This design was run with modified .lib files in place of the original ASAP7 PDK's. Gate delays, capacitances and power were changed (see the excerpt below), so these are not the results of the original ASAP7. The PDK's .lef, .gds and wire RC files are unchanged.

File: src/rtl/span_rasterizer.sv
// span_rasterizer: expands horizontal span commands into per-pixel fragments
// for the rasterizer-to-writer FIFO, with Z stepped by a per-pixel increment.
// A flush command emits the all-ones flush token.
// Optional build macro SPAN_RAST_ZSAT_EN: Z stepping saturates at 0 and
// 32'hFFFF_FFFF instead of wrapping modulo 2^32.
`timescale 1ns/1ps

module span_rasterizer #(
    parameter int RAST_FBW_FIFO_LEN = 96,
    parameter int LINE_LEN          = 9,
    parameter int COL_LEN           = 10,
    parameter int MAX_COL           = 639,
    parameter int MAX_LINE          = 479
) (
    input  logic                           PLB_clk,
    input  logic                           reset,
    input  logic                           cmd_valid,
    output logic                           cmd_ready,
    input  logic                           cmd_flush,
    input  logic [LINE_LEN-1:0]            cmd_line,
    input  logic [COL_LEN-1:0]             cmd_x0,
    input  logic [COL_LEN-1:0]             cmd_x1,
    input  logic [31:0]                    cmd_color,
    input  logic [31:0]                    cmd_z0,
    input  logic [31:0]                    cmd_dz,
    output logic [0:RAST_FBW_FIFO_LEN-1]   fifo_data,
    output logic                           fifo_wr_en,
    input  logic                           fifo_full,
    output logic                           busy
);

    typedef enum logic [1:0] {IDLE, SPAN, FLUSH} state_t;

    localparam logic [COL_LEN-1:0]  MAX_COL_C  = COL_LEN'(MAX_COL);
    localparam logic [LINE_LEN-1:0] MAX_LINE_C = LINE_LEN'(MAX_LINE);

    state_t              state_reg,   state_next;
    logic [LINE_LEN-1:0] line_reg,    line_next;
    logic [COL_LEN-1:0]  cur_col_reg, cur_col_next;
    logic [COL_LEN-1:0]  end_col_reg, end_col_next;
    logic [31:0]         color_reg,   color_next;
    logic [31:0]         cur_z_reg,   cur_z_next;
    logic [31:0]         dz_reg,      dz_next;

    logic [31:0]         z_step;
    logic                cmd_drop;
    logic [0:RAST_FBW_FIFO_LEN-1] fragment;

    // Handshake and write strobe depend only on state and FIFO full, so a
    // full flag arriving in the same cycle suppresses the pending write.
    assign cmd_ready  = (state_reg == IDLE);
    assign busy       = (state_reg != IDLE);
    assign fifo_wr_en = (state_reg != IDLE) && !fifo_full;

    // Line and column are zero-extended into 16-bit fields, so a fragment can
    // never collide with the all-ones flush token.
    assign fragment  = {16'(line_reg), 16'(cur_col_reg), color_reg, cur_z_reg};
    assign fifo_data = (state_reg == FLUSH) ? '1 : fragment;

    // Spans that start past the right edge, run backwards or sit below the
    // last visible line are consumed without producing fragments.
    assign cmd_drop = (cmd_x0 > cmd_x1) || (cmd_x0 > MAX_COL_C) || (cmd_line > MAX_LINE_C);

`ifdef SPAN_RAST_ZSAT_EN
    logic [32:0] z_sum;

    // Saturating Z step: a carry out of the sign-extended add means overflow
    // for a positive dz and a negative result for a negative dz.
    always_comb begin
        z_sum  = {1'b0, cur_z_reg} + {dz_reg[31], dz_reg};
        z_step = z_sum[31:0];
        if (z_sum[32]) begin
            z_step = dz_reg[31] ? 32'h0000_0000 : 32'hFFFF_FFFF;
        end
    end
`else
    // Wrapping Z step, modulo 2^32.
    always_comb begin
        z_step = cur_z_reg + dz_reg;
    end
`endif

    // State and span registers; reset aborts any span in progress.
    always_ff @(posedge PLB_clk) begin
        if (reset) begin
            state_reg   <= IDLE;
            line_reg    <= '0;
            cur_col_reg <= '0;
            end_col_reg <= '0;
            color_reg   <= '0;
            cur_z_reg   <= '0;
            dz_reg      <= '0;
        end else begin
            state_reg   <= state_next;
            line_reg    <= line_next;
            cur_col_reg <= cur_col_next;
            end_col_reg <= end_col_next;
            color_reg   <= color_next;
            cur_z_reg   <= cur_z_next;
            dz_reg      <= dz_next;
        end
    end

    // Next-state logic: accept in IDLE, step one pixel per write in SPAN,
    // emit a single token in FLUSH; everything holds while the FIFO is full.
    always_comb begin
        state_next   = state_reg;
        line_next    = line_reg;
        cur_col_next = cur_col_reg;
        end_col_next = end_col_reg;
        color_next   = color_reg;
        cur_z_next   = cur_z_reg;
        dz_next      = dz_reg;
        case (state_reg)
            IDLE: begin
                if (cmd_valid) begin
                    if (cmd_flush) begin
                        state_next = FLUSH;
                    end else begin
                        line_next    = cmd_line;
                        cur_col_next = cmd_x0;
                        end_col_next = (cmd_x1 > MAX_COL_C) ? MAX_COL_C : cmd_x1;
                        color_next   = cmd_color;
                        cur_z_next   = cmd_z0;
                        dz_next      = cmd_dz;
                        state_next   = cmd_drop ? IDLE : SPAN;
                    end
                end
            end
            SPAN: begin
                if (!fifo_full) begin
                    if (cur_col_reg == end_col_reg) begin
                        state_next = IDLE;
                    end else begin
                        cur_col_next = cur_col_reg + 1'b1;
                        cur_z_next   = z_step;
                    end
                end
            end
            FLUSH: begin
                if (!fifo_full) begin
                    state_next = IDLE;
                end
            end
            default: state_next = IDLE;
        endcase
    end

endmodule

File: config.mk
export PLATFORM = asap7
export DESIGN_NAME = span_rasterizer
export DESIGN_NICKNAME = d
export VERILOG_FILES = /design/src/rtl/span_rasterizer.sv
export SDC_FILE = /design/constraint.sdc
export NUM_CORES = 1
export LEC_CHECK = 0
export BUFFER_PORTS_ARGS = -buffer_cell BUFx2_ASAP7_75t_R
export CELL_PAD_IN_SITES_DETAIL_PLACEMENT = 1
export CELL_PAD_IN_SITES_GLOBAL_PLACEMENT = 2
export CORE_MARGIN = 1.2
export CORE_UTILIZATION = 36
export CORNER = TC
export DETAILED_ROUTE_END_ITERATION = 8
export PLACE_DENSITY = 0.92
export SLEW_MARGIN = 20
export SYNTH_ARGS = -nofsm -noshare
export SYNTH_HDL_FRONTEND = slang
export SYNTH_SLANG_ARGS = --single-unit
export TC_NLDM_LIB_FILES = /design/modified/asap7sc7p5t_AO_RVT_TT_nldm_211120.lib /design/modified/asap7sc7p5t_INVBUF_RVT_TT_nldm_220122.lib /design/modified/asap7sc7p5t_OA_RVT_TT_nldm_211120.lib /design/modified/asap7sc7p5t_SIMPLE_RVT_TT_nldm_211120.lib /design/modified/asap7sc7p5t_SEQ_RVT_TT_nldm_220123.lib
File: constraint.sdc
# times in ps, capacitances in fF
create_clock -name PLB_clk -period 597 [get_ports PLB_clk]
set_clock_uncertainty 10 [all_clocks]
set_input_delay 119.4 -clock PLB_clk [delete_from_list [all_inputs] [get_ports PLB_clk]]
set_output_delay 119.4 -clock PLB_clk [all_outputs]
set_load 0.5 [all_outputs]
File: asap7_excerpts/config.mk
# From asap7/config.mk (excerpt)
# A value set with ?= is a default, which the design's own settings replace.
export DONT_USE_CELLS          = *x1p*_ASAP7* *xp*_ASAP7*
export DONT_USE_CELLS          += SDF* ICG*
export MIN_ROUTING_LAYER       ?= M2
export MIN_CLK_ROUTING_LAYER   ?= M4
export MAX_ROUTING_LAYER       ?= M7
File: asap7_excerpts/tech.lef
# From asap7/lef/asap7_tech_1x_201209.lef (excerpt)
LAYER M2
  TYPE ROUTING ;
  DIRECTION HORIZONTAL ;
  WIDTH 0.018 ;
  PITCH 0.045 0.036 ;
END M2
LAYER M3
  TYPE ROUTING ;
  DIRECTION VERTICAL ;
  PITCH 0.036 ;
  WIDTH 0.018 ;
END M3
LAYER M4
  TYPE ROUTING ;
  DIRECTION HORIZONTAL ;
  PITCH 0.048 ;
  WIDTH 0.024 ;
END M4
LAYER M5
  TYPE ROUTING ;
  DIRECTION VERTICAL ;
  PITCH 0.048 ;
  WIDTH 0.024 ;
END M5
LAYER M6
  TYPE ROUTING ;
  DIRECTION HORIZONTAL ;
  PITCH 0.064 ;
  WIDTH 0.032 ;
END M6
LAYER M7
  TYPE ROUTING ;
  DIRECTION VERTICAL ;
  PITCH 0.064 ;
  WIDTH 0.032 ;
  TYPE ROUTING ;
  DIRECTION VERTICAL ;
END M7
# From asap7/lef/asap7sc7p5t_28_R_1x_220121a.lef (excerpt)
SITE asap7sc7p5t
  CLASS CORE ;
  SIZE 0.054 BY 0.270 ;
END asap7sc7p5t
File: asap7_excerpts/setRC.tcl
# From asap7/setRC.tcl (excerpt)
# Resistance in kohm and capacitance in fF, per um of wire. Final timing uses extracted values instead.
set_layer_rc -layer M2 -resistance 4.62311E-02 -capacitance 1.84542E-01
set_layer_rc -layer M3 -resistance 3.63251E-02 -capacitance 1.53955E-01
set_layer_rc -layer M4 -resistance 2.03083E-02 -capacitance 1.89434E-01
set_layer_rc -layer M5 -resistance 1.93005E-02 -capacitance 1.71593E-01
set_layer_rc -layer M6 -resistance 1.18619E-02 -capacitance 1.76146E-01
set_layer_rc -layer M7 -resistance 1.25311E-02 -capacitance 1.47030E-01
set_wire_rc -signal -resistance 3.23151E-02 -capacitance 1.73323E-01
set_wire_rc -clock -resistance 5.13971E-02 -capacitance 1.44549E-01
File: asap7_excerpts/modified/cells.lib
/* Modified .lib (not the original ASAP7 values) */
/* An excerpt, not the whole library; the values are the modified ones that the flow read. It holds,
   for a selection of cell families, the type with the most total area after synthesis (run 1). It
   also covers part of the worst setup path after layout (run 1). Some of that path's arcs have
   their delay table, with only the index points near the path's slews and loads. Further tables are
   examples, with their first few index points only. Units and nominal conditions, the same in each
   file, are given once. Everything else is left out. */
/* /design/modified/asap7sc7p5t_AO_RVT_TT_nldm_211120.lib (modified) */
library (asap7sc7p5t_AO_RVT_TT_nldm_211120) {
  delay_model : table_lookup;
  capacitive_load_unit (1,ff);
  leakage_power_unit : "1pW";
  time_unit : "1ps";
  voltage_unit : "1V";
  input_threshold_pct_fall : 50;
  input_threshold_pct_rise : 50;
  nom_voltage : 0.7;
  output_threshold_pct_fall : 50;
  output_threshold_pct_rise : 50;
  slew_lower_threshold_pct_fall : 10;
  slew_lower_threshold_pct_rise : 10;
  slew_upper_threshold_pct_fall : 90;
  slew_upper_threshold_pct_rise : 90;
  lu_table_template (delay_template_7x7_x1) {
    variable_1 : input_net_transition;
    variable_2 : total_output_net_capacitance;
  }
  cell (AO21x1_ASAP7_75t_R) {
    area : 0.08748;
    leakage_power () {
      value : 143.173;
    }
    pin (Y) {
      direction : output;
      function : "(A1 * A2) + (B)";
      max_capacitance : 46.08;
      timing () {
        related_pin : "A1";
        timing_sense : positive_unate;
        timing_type : combinational;
        cell_rise (delay_template_7x7_x1) {
          index_1 ("5, 10");
          index_2 ("0.72, 1.44, 2.88");
          values ( \
            "18.1748, 21.742, 28.2241", \
            "19.3824, 22.9479, 29.4241" \
          );
        }
      }
    }
    pin (A1) {
      direction : input;
      capacitance : 0.756194;
    }
    pin (A2) {
      direction : input;
      capacitance : 0.775227;
    }
    pin (B) {
      direction : input;
      capacitance : 0.776202;
    }
  }
}
/* /design/modified/asap7sc7p5t_INVBUF_RVT_TT_nldm_220122.lib (modified) */
library (asap7sc7p5t_INVBUF_RVT_TT_nldm_211120) {
  lu_table_template (delay_template_7x7_x1) {
    variable_1 : input_net_transition;
    variable_2 : total_output_net_capacitance;
  }
  cell (BUFx2_ASAP7_75t_R) {
    area : 0.0729;
    leakage_power () {
      value : 92.7697;
    }
    pin (Y) {
      direction : output;
      function : "A";
      max_capacitance : 92.16;
    }
    pin (A) {
      direction : input;
      capacitance : 0.609078;
    }
  }
  cell (BUFx3_ASAP7_75t_R) {
    area : 0.08748;
    pin (Y) {
      direction : output;
      function : "A";
      max_capacitance : 92.16;
      timing () {
        related_pin : "A";
        timing_sense : positive_unate;
        timing_type : combinational;
        cell_fall (delay_template_7x7_x1) {
          index_1 ("10, 20");
          index_2 ("5.76, 11.52, 23.04");
          values ( \
            "20.4318, 26.0368, 36.7026", \
            "23.4972, 28.9599, 39.6159" \
          );
        }
      }
    }
    pin (A) {
      direction : input;
      capacitance : 0.717733;
    }
  }
  cell (BUFx6f_ASAP7_75t_R) {
    area : 0.1458;
    pin (Y) {
      direction : output;
      function : "A";
      max_capacitance : 184.32;
      timing () {
        related_pin : "A";
        timing_sense : positive_unate;
        timing_type : combinational;
        cell_rise (delay_template_7x7_x1) {
          index_1 ("40, 80");
          index_2 ("23.04, 46.08, 92.16");
          values ( \
            "33.1442, 46.1442, 72.0751", \
            "39.0228, 52.0542, 77.9385" \
          );
        }
      }
    }
    pin (A) {
      direction : input;
      capacitance : 1.37127;
    }
  }
  cell (INVx1_ASAP7_75t_R) {
    area : 0.04374;
    leakage_power () {
      value : 38.8807;
    }
    pin (Y) {
      direction : output;
      function : "!A";
      max_capacitance : 46.08;
      timing () {
        related_pin : "A";
        timing_sense : negative_unate;
        timing_type : combinational;
        cell_fall (delay_template_7x7_x1) {
          index_1 ("40, 80, 160");
          index_2 ("0.72, 1.44, 2.88, 5.76, 11.52, 23.04");
          values ( \
            "10.0844, 13.5452, 18.6832, 26.6372, 40.7778, 68.9545", \
            "13.1917, 18.0256, 25.2294, 35.8283, 51.7075, 79.9201", \
            "17.1141, 23.7416, 33.7178, 48.4335, 70.0182, 102.213" \
          );
        }
      }
    }
    pin (A) {
      direction : input;
      capacitance : 0.681921;
    }
  }
}
/* /design/modified/asap7sc7p5t_OA_RVT_TT_nldm_211120.lib (modified) */
library (asap7sc7p5t_OA_RVT_TT_nldm_211120) {
  lu_table_template (delay_template_7x7_x1) {
    variable_1 : input_net_transition;
    variable_2 : total_output_net_capacitance;
  }
  power_lut_template (power_template_7x7_x1) {
    variable_1 : input_transition_time;
    variable_2 : total_output_net_capacitance;
  }
  cell (OA211x2_ASAP7_75t_R) {
    area : 0.11664;
    leakage_power () {
      value : 91.8987;
    }
    pin (Y) {
      direction : output;
      function : "(A1 * B * C) + (A2 * B * C)";
      max_capacitance : 92.16;
      timing () {
        related_pin : "A1";
        timing_sense : positive_unate;
        timing_type : combinational;
        cell_rise (delay_template_7x7_x1) {
          index_1 ("5, 10, 20");
          index_2 ("1.44, 2.88, 5.76");
          values ( \
            "28.9146, 33.5162, 41.1991", \
            "30.4633, 35.0707, 42.7444", \
            "33.8651, 38.4558, 46.107" \
          );
        }
      }
      internal_power () {
        related_pin : "C";
        when : "(!A1 * A2 * B)";
        rise_power (power_template_7x7_x1) {
          index_1 ("5, 10, 20");
          index_2 ("1.44, 2.88");
          values ( \
            "0.235362, 0.243093", \
            "0.232897, 0.240802", \
            "0.231141, 0.23844" \
          );
        }
      }
    }
    pin (A1) {
      direction : input;
      capacitance : 0.644281;
    }
    pin (A2) {
      direction : input;
      capacitance : 0.682319;
    }
    pin (B) {
      direction : input;
      capacitance : 0.519832;
    }
    pin (C) {
      direction : input;
      capacitance : 0.533879;
    }
  }
}
/* /design/modified/asap7sc7p5t_SIMPLE_RVT_TT_nldm_211120.lib (modified) */
library (asap7sc7p5t_SIMPLE_RVT_TT_nldm_211120) {
  lu_table_template (delay_template_7x7_x1) {
    variable_1 : input_net_transition;
    variable_2 : total_output_net_capacitance;
  }
  power_lut_template (power_template_7x7_x1) {
    variable_1 : input_transition_time;
    variable_2 : total_output_net_capacitance;
  }
  cell (AND2x2_ASAP7_75t_R) {
    area : 0.08748;
    leakage_power () {
      value : 155.777;
    }
    pin (Y) {
      direction : output;
      function : "(A * B)";
      max_capacitance : 92.16;
      timing () {
        related_pin : "A";
        timing_sense : positive_unate;
        timing_type : combinational;
        cell_rise (delay_template_7x7_x1) {
          index_1 ("5, 10, 20");
          index_2 ("1.44, 2.88, 5.76");
          values ( \
            "26.2929, 31.1413, 39.565", \
            "27.9319, 32.7657, 41.2218", \
            "31.0556, 35.881, 44.3155" \
          );
        }
      }
    }
    pin (A) {
      direction : input;
      capacitance : 0.546158;
    }
    pin (B) {
      direction : input;
      capacitance : 0.594744;
    }
  }
  cell (MAJx2_ASAP7_75t_R) {
    area : 0.13122;
    leakage_power () {
      value : 218.272;
    }
    pin (Y) {
      direction : output;
      function : "(A * B) + (A * C) + (B * C)";
      max_capacitance : 92.16;
      timing () {
        related_pin : "A";
        timing_sense : positive_unate;
        timing_type : combinational;
        cell_rise (delay_template_7x7_x1) {
          index_1 ("5, 10, 20");
          index_2 ("1.44, 2.88, 5.76");
          values ( \
            "25.5136, 30.0409, 37.7279", \
            "27.2504, 31.7687, 39.4553", \
            "31.0587, 35.5593, 43.2451" \
          );
        }
      }
    }
    pin (A) {
      direction : input;
      capacitance : 0.717142;
    }
    pin (B) {
      direction : input;
      capacitance : 1.35325;
    }
    pin (C) {
      direction : input;
      capacitance : 1.15081;
    }
  }
  cell (NAND2x1_ASAP7_75t_R) {
    area : 0.08748;
    leakage_power () {
      value : 83.9367;
    }
    pin (Y) {
      direction : output;
      function : "(!A) + (!B)";
      max_capacitance : 46.08;
      timing () {
        related_pin : "A";
        timing_sense : negative_unate;
        timing_type : combinational;
        cell_rise (delay_template_7x7_x1) {
          index_1 ("40, 80, 160");
          index_2 ("2.88, 5.76");
          values ( \
            "31.8237, 43.2844", \
            "43.5126, 57.7634", \
            "59.9632, 79.6834" \
          );
        }
      }
      internal_power () {
        related_pin : "B";
        rise_power (power_template_7x7_x1) {
          index_1 ("5, 10, 20");
          index_2 ("0.72, 1.44");
          values ( \
            "0.296659, 0.30846", \
            "0.284989, 0.294234", \
            "0.273443, 0.280478" \
          );
        }
      }
    }
    pin (A) {
      direction : input;
      capacitance : 1.0793;
    }
    pin (B) {
      direction : input;
      capacitance : 1.07946;
    }
  }
  cell (NOR2x1_ASAP7_75t_R) {
    area : 0.08748;
    leakage_power () {
      value : 58.2646;
    }
    pin (Y) {
      direction : output;
      function : "(!A * !B)";
      max_capacitance : 46.08;
      timing () {
        related_pin : "A";
        timing_sense : negative_unate;
        timing_type : combinational;
        cell_rise (delay_template_7x7_x1) {
          index_1 ("5, 10");
          index_2 ("0.72, 1.44, 2.88");
          values ( \
            "8.9263, 11.6247, 16.9406", \
            "10.3724, 13.0921, 18.4357" \
          );
        }
      }
    }
    pin (A) {
      direction : input;
      capacitance : 0.951292;
    }
    pin (B) {
      direction : input;
      capacitance : 0.966321;
    }
  }
  cell (OR3x1_ASAP7_75t_R) {
    area : 0.08748;
    leakage_power () {
      value : 80.0171;
    }
    pin (Y) {
      direction : output;
      function : "(A) + (B) + (C)";
      max_capacitance : 46.08;
      timing () {
        related_pin : "A";
        timing_sense : positive_unate;
        timing_type : combinational;
        cell_rise (delay_template_7x7_x1) {
          index_1 ("5, 10");
          index_2 ("0.72, 1.44, 2.88");
          values ( \
            "15.3004, 18.8197, 25.5078", \
            "17.2275, 20.7401, 27.4388" \
          );
        }
      }
    }
    pin (A) {
      direction : input;
      capacitance : 0.615169;
    }
    pin (B) {
      direction : input;
      capacitance : 0.575184;
    }
    pin (C) {
      direction : input;
      capacitance : 0.575482;
    }
  }
  cell (XOR2x2_ASAP7_75t_R) {
    area : 0.16038;
    leakage_power () {
      value : 134.005;
    }
    pin (Y) {
      direction : output;
      function : "(A * !B) + (!A * B)";
      max_capacitance : 92.16;
      timing () {
        related_pin : "A";
        timing_sense : positive_unate;
        timing_type : combinational;
        when : "!B";
        cell_rise (delay_template_7x7_x1) {
          index_1 ("5, 10, 20");
          index_2 ("1.44, 2.88, 5.76");
          values ( \
            "20.3816, 23.8383, 29.7624", \
            "21.449, 24.9032, 30.8273", \
            "23.428, 26.8662, 32.7696" \
          );
        }
      }
    }
    pin (A) {
      direction : input;
      capacitance : 1.24313;
    }
    pin (B) {
      direction : input;
      capacitance : 1.31224;
    }
  }
}
/* /design/modified/asap7sc7p5t_SEQ_RVT_TT_nldm_220123.lib (modified) */
library (asap7sc7p5t_SEQ_RVT_TT_nldm_220123) {
  lu_table_template (delay_template_7x7) {
    variable_1 : input_net_transition;
    variable_2 : total_output_net_capacitance;
  }
  power_lut_template (passive_power_template_7x1) {
    variable_1 : input_transition_time;
  }
  cell (DFFHQNx1_ASAP7_75t_R) {
    area : 0.2916;
    leakage_power () {
      value : 243.521;
    }
    pin (QN) {
      direction : output;
      function : "IQN";
      max_capacitance : 46.08;
      timing () {
        related_pin : "CLK";
        timing_sense : non_unate;
        timing_type : rising_edge;
        cell_rise (delay_template_7x7) {
          index_1 ("5, 10, 20");
          index_2 ("2.88, 5.76, 11.52");
          values ( \
            "41.1895, 50.3717, 66.6797", \
            "42.3852, 51.5662, 67.8742", \
            "44.6338, 53.8155, 70.1233" \
          );
        }
      }
    }
    pin (CLK) {
      direction : input;
      capacitance : 0.569683;
      internal_power () {
        when : "(!D * !QN)";
        fall_power (passive_power_template_7x1) {
          index_1 ("5, 10, 20");
          values ( \
            "0.872232, 0.867016, 0.858049" \
          );
        }
      }
    }
    pin (D) {
      direction : input;
      capacitance : 0.670586;
    }
    ff (IQN,IQNN) {
      clocked_on : "CLK";
      next_state : "!D";
    }
  }
}
The following results are with the modified .lib, not the original.
* Use of the excerpt's cells after synthesis (run 1)
** Instances and area
- DFFHQNx1 :: number 127, total area 37.033 µm²
- NAND2x1 :: number 199, total area 17.409 µm²
- OA211x2 :: number 112, total area 13.064 µm²
- BUFx2 :: number 93, total area 6.780 µm²
- XOR2x2 :: number 36, total area 5.774 µm²
- AO21x1 :: number 63, total area 5.511 µm²
- AND2x2 :: number 50, total area 4.374 µm²
- OR3x1 :: number 43, total area 3.762 µm²
- NOR2x1 :: number 41, total area 3.587 µm²
- INVx1 :: number 66, total area 2.887 µm²
- MAJx2 :: number 15, total area 1.968 µm²
- BUFx3 :: number 9, total area 0.787 µm²
- BUFx6f :: number 4, total area 0.583 µm²
- other types (28) :: number 296, total area 37.514 µm²
- all cells :: number 1154, total area 141.032 µm²

* Cell delays on the worst setup path of the routed design (run 1)
Loads are pin plus wire capacitance. Wire resistance can move a delay away from a plain table lookup.
** Launch
- Path kind :: reg-to-output
- Clock arrival at the launching flip-flop :: 75.9 ps
** Arc by arc
- DFFHQNx1 :: pins CLK->QN, transitions rise->rise, input wire delay 0.0 ps, input transition 15.3 ps, load 10.28 fF, cell delay 64.6 ps, arrival at the output 140.4 ps
- INVx1 :: pins A->Y, transitions rise->fall, input wire delay 0.7 ps, input transition 72.1 ps, load 1.42 fF, cell delay 17.0 ps, arrival at the output 158.1 ps
- BUFx3 :: pins A->Y, transitions fall->fall, input wire delay 0.0 ps, input transition 19.3 ps, load 21.69 fF, cell delay 34.9 ps, arrival at the output 193.1 ps
- NAND2x1 :: pins A->Y, transitions fall->rise, input wire delay 1.9 ps, input transition 50.3 ps, load 3.01 fF, cell delay 35.3 ps, arrival at the output 230.2 ps
- BUFx6f :: pins A->Y, transitions rise->rise, input wire delay 0.3 ps, input transition 40.4 ps, load 42.94 fF, cell delay 38.3 ps, arrival at the output 268.8 ps
- INVx1 :: pins A->Y, transitions rise->fall, input wire delay 10.3 ps, input transition 70.5 ps, load 8.67 fF, cell delay 40.8 ps, arrival at the output 319.9 ps
- BUFx2 :: pins A->Y, transitions fall->fall, input wire delay 1.2 ps, input transition 56.6 ps, load 1.08 fF, cell delay 27.8 ps, arrival at the output 348.9 ps
** At the end point
- Arrival time :: 349.1 ps
- Required time :: 467.6 ps
- Path slack :: 118.5 ps

The following results are with the modified .lib, not the original.
==> flow_summary.toml, run 1 <==
[power]
p_per_area_mw_per_mm2 = 6790
power_uw = 1110
p_sw_uw = 336
p_sw_share_pct = 30.4
ir_drop_mv = 2.08
p_comb_share_pct = 27.4
power_leakage_uw = 0.121
p_seq_share_pct = 43.2
clkPwrFrac_pct = 29.3
p_int_uw = 769

[routing]
ant_nets = 0
drc = 0
wl_m2_mm = 1.51
routedWlPerCell_microns = 2.79
wl_m4_microns = 523
drtIter0Drc = 248
drt-pass1-iter-count = 4
vias = 11419
drt-vias-per-instance = 7.78
wl_m3_mm = 1.93
finalWirelength_mm = 4.10

[logic_synthesis]
synth_compound_area_share_pct = 28.3
ys_top_cells_by_area = "DFFHQNx1, NAND2x1, OA211x2"
synth-xor-area-share_pct = 6.48
syn_area_sq_um = 141
synth-simple-area-share_pct = 29.3
synth-seq-cells = 127
ys.warnings.count = 1
syn_inst = 1154
synth_comb_area_leader = "simple AND/OR/NAND/NOR gates"
synth_top_area_share_pct = 26.3
ys_types = 41
avgSynthCellArea_sq_um = 0.122
post-synth-top-area-cell = "DFFHQNx1"
synthAdderAreaFrac_pct = 1.75
synth-seq-area-share_pct = 26.3
synth_fp_nets = 1285

[floorplanning]
die_h_microns = 22.2
fp.dieArea_sq_um = 492
core_area_sq_um = 383
initial_core_util_pct = 36.8
rows = 72
boundaryPins = 229
dieWidth_microns = 22.2

[global_routing]
grt_pass1_wl_mm = 6.13
grt_max_degree = 99
grt_usage_pct = 9.98
grt_overflow = 0
grt_pass1_vias = 11094

[clock_network]
path_clk_slew_ps = 15
cts_tree = "done"
post_cts_resized = 0
clock_path_buffers = 2
cts_setup_buffers = 0
cts_root_buf = "BUFx4"
clock_latency_ps = 77
cts_made_buffers = 17
cts_hold_buf = 0
clock-sinks = 127
htreeDepth = 4

[final_layout]
drive_gt1_share_pct = 46.5
fin_util_pct = 42.5
layout.nets = 1441
antenna_cells = 0
layout_commonest_cell = "BUFx2"
layout_common_cells = "BUFx2, NAND2x1, DFFHQNx1"
fillCellCount = 2474
syn_to_final_growth_pct = 15.3

[timing]
hold_ws_ps = 44.9
final.min_clock_period_ps = 478
fmax_mhz = 2090
setup_viol = 0
setup_tns_ps = 0
setup_ws_ps = 119
hold_violations = 0
relSlewSlack_pct = 31.0
worst_pin_slew_ps = 221
rsz0062_at_grt = "no"
timing.final.crit_share_pct = 80.1
drv_slew = 0

[placed_design]
io_buffer_count = 228
pre_cts_slack_ps = 125
gp_congestion = 0.578
dp_hpwl_mm = 3.13

[critical_path]
crit_top_cell = "INVx1"
crit_path_end_kind = "primary output"
crit_type = "flop to primary output"
crit_chain = "INVx1 > BUFx3 > NAND2x1 > BUFx6f > INVx1 > BUFx2"
max_stage_delay_ps = 65
cp.arrival_ps = 349
required_ps = 468
cp_slowest_cell = "DFFHQNx1"
critPathLaunchType = "flop"
worstPathMaxFanout = 35

[flow_run]
drv_cap = 0

[worst_hold_path]
hp-class = "flop to flop"

[status]
outcome = "complete, no violations"
worst paths after layout:
check | startpoint | to | slack [ps] | cells past startpoint
setup / recovery | state_reg[1] | fifo_data[1] | 119 | 6
hold / removal | cur_z_reg[1] | cur_z_reg[1] | 45 | 1
setup reg to reg | cur_z_reg[0] | cur_z_reg[24] | 133 | 10
hold reg to reg | cur_z_reg[1] | cur_z_reg[1] | 45 | 1
logic make-up (layout without fill, tap and decap cells):
kind of cell | count (synthesis) | after routing
DFF | 127 | 127
AOI/OAI and AO/OA | 327 | 327
buffers and inverters | 172 | 341
xor gates and xnor gates | 57 | 57
and+or+nand+nor | 453 | 453
adders and majority gates | 18 | 18
synthesized netlist by cell type (all sizes together):
library cell / instances
NAND2: 199
AO211: 4
INV: 66
OA22: 11
AO22: 5
OA21: 34
AND5: 4
OAI22: 7
AO21: 63
OR3: 46
MAJ: 17
OA31: 5
OR4: 17
AND4: 35
NOR2: 41
XNOR2: 21
NOR3: 4
OR5: 1
FA: 1
AO221: 17
AOI211: 17
OAI21: 19
AOI22: 4
AOI221: 7
BUF: 106
AO31: 2
OA211: 112
OA222: 2
OR2: 34
AND3: 16
NAND3: 6
DFFHQN: 127
XOR2: 36
AOI21: 18
AND2: 50
per-layer routing:
metal  global-route usage, %  up-vias  share of wire [%]
M2                      21.0     6256                 37
M1                         -     4367                  -
M7                         0        -                  0
M4                      5.81      124                 13
M5                      2.25        0                3.1
M6                         0        0                  0
M3                      19.7      672                 47
final cells by class:
class	count	area (sq um)	area share (%)
flip-flops and latches	127	37.0	22.8
clock inverters	11	2.60	1.60
inverters	66	2.90	1.78
clock buffers	21	4.80	2.95
repair buffers	243	18.2	11.2
multi-input cells	855	93.0	57.2
well taps	144	4.20	2.58
stage by stage:
step / instances / instance area [sq um]
3_3_place_gp: 1435 / 155
6_report: 1467 / 163
5_1_grt: 1467 / 163
4_1_cts: 1467 / 163
2_1_floorplan: 1154 / 141
3_5_place_dp: 1435 / 155
power by group through the flow:
stage / sequential (uW) / combinational (uW) / clock (uW)
2_1_floorplan: 469 / 260 / 0
3_3_place_gp: 489 / 301 / 0
3_5_place_dp: 489 / 303 / 0
4_1_cts: 478 / 304 / 326
5_1_grt: 479 / 316 / 335
6_report: 478 / 303 / 324
critical path, delay by kind of cell, from the launching register on:
kind	cells	cell delay [ps]
DFF	1	65
and+or+nand+nor	1	35
buffers and inverters	5	159
Power figures use the tool's default switching activity.
==> run 2, diff against run 1 <==
--- a/config.mk
+++ b/config.mk
@@ -5,14 +5,15 @@
 export SDC_FILE = /design/constraint.sdc
 export NUM_CORES = 1
 export LEC_CHECK = 0
+export ABC_AREA = 1
 export BUFFER_PORTS_ARGS = -buffer_cell BUFx2_ASAP7_75t_R
 export CELL_PAD_IN_SITES_DETAIL_PLACEMENT = 1
 export CELL_PAD_IN_SITES_GLOBAL_PLACEMENT = 2
 export CORE_MARGIN = 1.2
-export CORE_UTILIZATION = 36
+export CORE_UTILIZATION = 31
 export CORNER = TC
 export DETAILED_ROUTE_END_ITERATION = 8
-export PLACE_DENSITY = 0.92
+export PLACE_DENSITY = 0.86
 export SLEW_MARGIN = 20
 export SYNTH_ARGS = -nofsm -noshare
 export SYNTH_HDL_FRONTEND = slang
==> constraint.sdc (replaced) <==
# times in ps, capacitances in fF
create_clock -name PLB_clk -period 401 [get_ports PLB_clk]
set_clock_uncertainty 10 [all_clocks]
set_input_delay 80.2 -clock PLB_clk [delete_from_list [all_inputs] [get_ports PLB_clk]]
set_output_delay 80.2 -clock PLB_clk [all_outputs]
set_load 0.5 [all_outputs]
The following results are with the modified .lib, not the original.
==> flow_summary.toml, run 2 <==
[clock_network]
clock-sinks = 127
cts_hold_buf = 0
cts_made_buffers = 17
htreeDepth = 4
cts_root_buf = "BUFx8"
cts_tree = "done"
clock_path_buffers = 2
clock_latency_ps = 78
post_cts_resized = 0
path_clk_slew_ps = 13
cts_setup_buffers = 0

[logic_synthesis]
ys_top_cells_by_area = "DFFHQNx1, NOR2x1, OA21x2"
synth_common_cells = "NOR2x1, INVx1, AO21x1"
post-synth-top-area-cell = "DFFHQNx1"
synthArstFlopShare_pct = 0
synth-seq-cells = 127
syn_inst = 1391
synth_top_area_share_pct = 24.4
ys.flop_type = "DFFHQNx1"
synth_fp_nets = 1522
syn_area_sq_um = 152
ys.warnings.count = 1
ys_types = 32
synth-seq-area-share_pct = 24.4
avgSynthCellArea_sq_um = 0.109
synth_most_common_cell = "NOR2x1"

[timing]
final.min_clock_period_ps = 390
fmax_mhz = 2560
relSlewSlack_pct = 25.6
worst_pin_slew_ps = 238
setup_viol = 0
hold_violations = 0
drv_slew = 0
rsz0062_at_grt = "no"
timing.final.crit_share_pct = 97.2
setup_tns_ps = 0

[critical_path]
cp_slowest_cell = "OR4x1"
max_stage_delay_ps = 49
required_ps = 449
cp.arrival_ps = 438
crit_top_cell = "NOR2x1"
crit_path_end_kind = "flop"
crit_chain = "INVx1 > NOR2x1 > OR4x1 > NOR3x1 > OAI21x1 > NAND2x2 > BUFx6f > NOR3x1 > NOR2x1 > NOR2x1"
worstPathMaxFanout = 42
critPathLaunchType = "flop"
crit_type = "flop to flop"

[final_layout]
fillCellCount = 3076
drive_gt1_share_pct = 32.5
layout.nets = 1700
instances_no_fill = 1744
antenna_cells = 0
layout_commonest_cell = "NOR2x1"
syn_to_final_growth_pct = 17.0
layout_common_cells = "NOR2x1, BUFx2, INVx1"

[placed_design]
dp_cells = 1712
gp_congestion = 0.573
io_buffer_count = 228
dp_hpwl_mm = 3.32

[global_routing]
grt_overflow = 0
grt_usage_pct = 8.47
grt_pass1_vias = 11630
grt_max_degree = 77
grt_pass1_wl_mm = 6.35

[power]
p_per_area_mw_per_mm2 = 12000
power_uw = 2130
ir_drop_mv = 5.21
power_leakage_uw = 0.125

[routing]
ant_nets = 0
drt-pass1-iter-count = 4
routedWlPerCell_microns = 2.43
drt-vias-per-instance = 6.84
drc = 0
finalWirelength_mm = 4.23
vias = 11930
drtIter0Drc = 180

[floorplanning]
initial_core_util_pct = 31.5
die_h_microns = 24.5
rows = 81
dieWidth_microns = 24.5
core_area_sq_um = 483
boundaryPins = 229
fp.dieArea_sq_um = 602

[flow_run]
drv_cap = 0

[worst_hold_path]
hp-class = "input pin to flop"

[status]
outcome = "complete, no violations"
==> run 2: cell types whose count changed after synthesis, sizes merged, moves of 36 or more <==
cell	change
AO21	+72
OA211	-91
NOR3	+36
AND2	-41
NAND2	-110
OA21	+99
NOR2	+281
INV	+142
AOI21	+55
==> run 2: where the power goes <==
| part | internal (uW) | leakage, uW | switching (uW) |
|---|---|---|---|
| clock network | 349 | 0.00830 | 240 |
| logic | 385 | 0.0860 | 398 |
| registers | 697 | 0.0303 | 63.6 |
==> run 2: path summary, 6_finish.rpt <==
check | slack (ps) | cells past startpoint | to | startpoint
max | 11 | 10 | cur_z_reg[16] | cur_col_reg[2]
min | 20 | 2 | color_reg[20] | cmd_color[20]
max reg2reg | 11 | 10 | cur_z_reg[16] | cur_col_reg[2]
min reg2reg | 37 | 1 | end_col_reg[9] | end_col_reg[9]
==> run 2: cells by family (layout without fill, tap and decap cells) <==
logic type	count (synthesis)	after routing	synth area share (%)
AO/OA/AOI/OAI	413	413	27.9
buffers and inverters	294	485	10.3
flip-flops	127	127	24.4
adder cells (fa/ha/maj)	3	3	0.307
XOR/XNOR	58	58	6.12
AND/OR/NAND/NOR	496	496	31.0
==> run 2: layer usage <==
layer / global-route usage [%] / routed length [microns]
M3: 17.1 / 2040
M7: 0 / 0
M4: 3.58 / 338
M5: 3.59 / 226
M6: 0 / 0
M2: 17.1 / 1630
==> run 2: critical path, delay by kind of cell, from the launching register on <==
| family | cells | cell delay, ps |
|---|---|---|
| flip-flops | 1 | 49 |
| AO/OA/AOI/OAI | 1 | 38 |
| AND/OR/NAND/NOR | 7 | 180 |
| buffers and inverters | 2 | 42 |
==> run 2: through the flow <==
step / setup slack (ps) / hold slack, ps / util (%) / cell area [sq um]
floorplan: 76.4 / 33.5 / - / 152
global placement: 44.0 / 34.5 / 35.0 / 169
detailed placement: 39.8 / 36.7 / 35.0 / 169
CTS: 25.1 / 20.5 / 36.8 / 178
global route: 6.78 / 14.2 / 36.8 / 178
finish: 11.1 / 20.5 / 36.8 / 178
==> run 2: layout make-up <==
cell class,instances,area (sq um),share of cell area (%)
Multi-Input combinational cell,970,99.3,55.8
Tap cell,162,4.72,2.66
Inverter,208,9.19,5.17
Timing Repair Buffer,245,18.7,10.5
Clock buffer,21,6.69,3.76
Clock inverter,11,2.17,1.22
Sequential cell,127,37.0,20.8
==> run 3, diff against run 2 <==
--- a/config.mk
+++ b/config.mk
@@ -5,15 +5,14 @@
 export SDC_FILE = /design/constraint.sdc
 export NUM_CORES = 1
 export LEC_CHECK = 0
-export ABC_AREA = 1
 export BUFFER_PORTS_ARGS = -buffer_cell BUFx2_ASAP7_75t_R
 export CELL_PAD_IN_SITES_DETAIL_PLACEMENT = 1
 export CELL_PAD_IN_SITES_GLOBAL_PLACEMENT = 2
 export CORE_MARGIN = 1.2
-export CORE_UTILIZATION = 31
+export CORE_UTILIZATION = 32
 export CORNER = TC
 export DETAILED_ROUTE_END_ITERATION = 8
-export PLACE_DENSITY = 0.86
+export PLACE_DENSITY = 0.87
 export SLEW_MARGIN = 20
 export SYNTH_ARGS = -nofsm -noshare
 export SYNTH_HDL_FRONTEND = slang
The following results are with the modified .lib, not the original.
==> flow_summary.toml, run 3 (synthesis gave the netlist of run 1 again) <==
[power]
p_per_area_mw_per_mm2 = 9680
p_int_uw = 1170
p_comb_share_pct = 30.5
clkPwrFrac_pct = 27.9
p_sw_share_pct = 29.8
power_leakage_uw = 0.133
ir_drop_mv = 3.56
p_sw_uw = 496
p_seq_share_pct = 41.6

[clock_network]
clock-sinks = 127
cts_tree = "done"
cts_made_buffers = 17
clock_latency_ps = 79
path_clk_slew_ps = 17
clock_path_buffers = 2
htreeDepth = 4
cts_root_buf = "BUFx4"

[global_routing]
grt_usage_pct = 9.36
grt_max_degree = 59
grt_overflow = 0
grt_pass1_vias = 11732
grt_pass1_wl_mm = 6.51

[floorplanning]
initial_core_util_pct = 32.5
rows = 77
die_h_microns = 23.4
boundaryPins = 229
dieWidth_microns = 23.4
fp.dieArea_sq_um = 547
core_area_sq_um = 434

[placed_design]
dp_hpwl_mm = 3.38
placed_area_sq_um = 164
pre_cts_slack_ps = -16.6
io_buffer_count = 228
gp_congestion = 0.568

[critical_path]
worstPathMaxFanout = 5
crit_path_end_kind = "flop"
required_ps = 461
crit_chain = "NOR2x1 > FAx1 > MAJx2 > MAJx3 > OAI21x1 > AO221x2 > BUFx3 > AO21x1 > XNOR2x2 > AND5x2 > OR3x2"
cp.arrival_ps = 477
max_stage_delay_ps = 48
crit_type = "flop to flop"
cp_slowest_cell = "AO221x2"
critPathLaunchType = "flop"

[timing]
setup_viol = 6
worst_pin_slew_ps = 145
rsz0062_at_grt = "yes"
timing.final.crit_share_pct = 104
drv_slew = 0
relSlewSlack_pct = 54.7
setup_ws_ps = -16.1
final.min_clock_period_ps = 417
hold_violations = 0
fmax_mhz = 2400
setup_tns_ps = -59.7

[routing]
drt-pass1-iter-count = 4
finalWirelength_mm = 4.32
vias = 11929
drtIter0Drc = 157
routedWlPerCell_microns = 2.75
ant_nets = 0
drt-vias-per-instance = 7.58
drc = 0

[final_layout]
final_cell_area_sq_um = 172
layout.nets = 1537
fin_util_pct = 39.6
layout_common_cells = "BUFx2, NAND2x1, DFFHQNx1"
syn_to_final_growth_pct = 21.9
antenna_cells = 0
drive_gt1_share_pct = 50.8
layout_commonest_cell = "BUFx2"

[flow_run]
drv_cap = 0

[status]
violations = "negative setup slack"
outcome = "finished with violations"

[worst_hold_path]
hp-class = "input pin to flop"
==> run 3: final timing paths <==
| path | from | endpoint | slack, ps | cells after the start |
|---|---|---|---|---|
| worst max-delay path | dz_reg[0] | cur_z_reg[22] | -16 | 11 |
| worst min register to register | end_col_reg[5] | end_col_reg[5] | 52 | 2 |
| worst max register to register | dz_reg[0] | cur_z_reg[22] | -16 | 11 |
| worst min-delay path | cmd_color[6] | color_reg[6] | 28 | 2 |
==> run 3: final cells by class <==
class	instances	area, sq um
Clock inverter	11	2.19
Sequential cell	127	37.1
Multi-Input combinational cell	855	93.4
Tap cell	154	4.49
Fill cell	2705	263
Timing Repair Buffer	339	27.0
Inverter	66	2.95
Clock buffer	21	4.80
==> run 3: timing repair <==
action                                  4_1_cts  5_1_grt
endpoints found under the setup margin       90       80
setup buffers                                 4        5
pin swaps                                    15       14
gates resized for setup                      10        4
hold buffers                                  0        0
==> run 3: routing by layer <==
metal | vias to the layer above | track usage [%] | routed length [microns]
M1 | 4558 | - | -
M2 | 6557 | 19.5 | 1590
M3 | 673 | 18.8 | 2070
M5 | 0 | 2.53 | 139
M6 | 0 | 0 | 0
M7 | - | 0 | 0
M4 | 141 | 4.85 | 514
==> run 3: per-stage QoR <==
stage	hold WS [ps]	power, uW	std cells
4_1_cts	21.9	1670	1568
3_3_place_gp	50.9	1210	1532
2_1_floorplan	41.8	1090	1154
3_5_place_dp	52.6	1210	1532
6_report	27.7	1660	1573
5_1_grt	21.9	1710	1573
==> run 3: power groups by stage <==
stage | combinational, uW | sequential [uW] | clock (uW)
detailed placement | 504 | 709 | 0
global placement | 501 | 709 | 0
global route | 530 | 694 | 483
CTS | 508 | 693 | 470
finish | 507 | 692 | 464
floorplan | 387 | 698 | 0
==> run 3: worst max-delay path: cells and delay by family, from the launching register on <==
kind | cells | cell delay [ps]
adder cells (fa/ha/maj) | 3 | 113
buffers and inverters | 1 | 20
AND/OR/NAND/NOR | 3 | 87
XOR/XNOR | 1 | 36
AO/OA/AOI/OAI | 3 | 103
flip-flops | 1 | 39
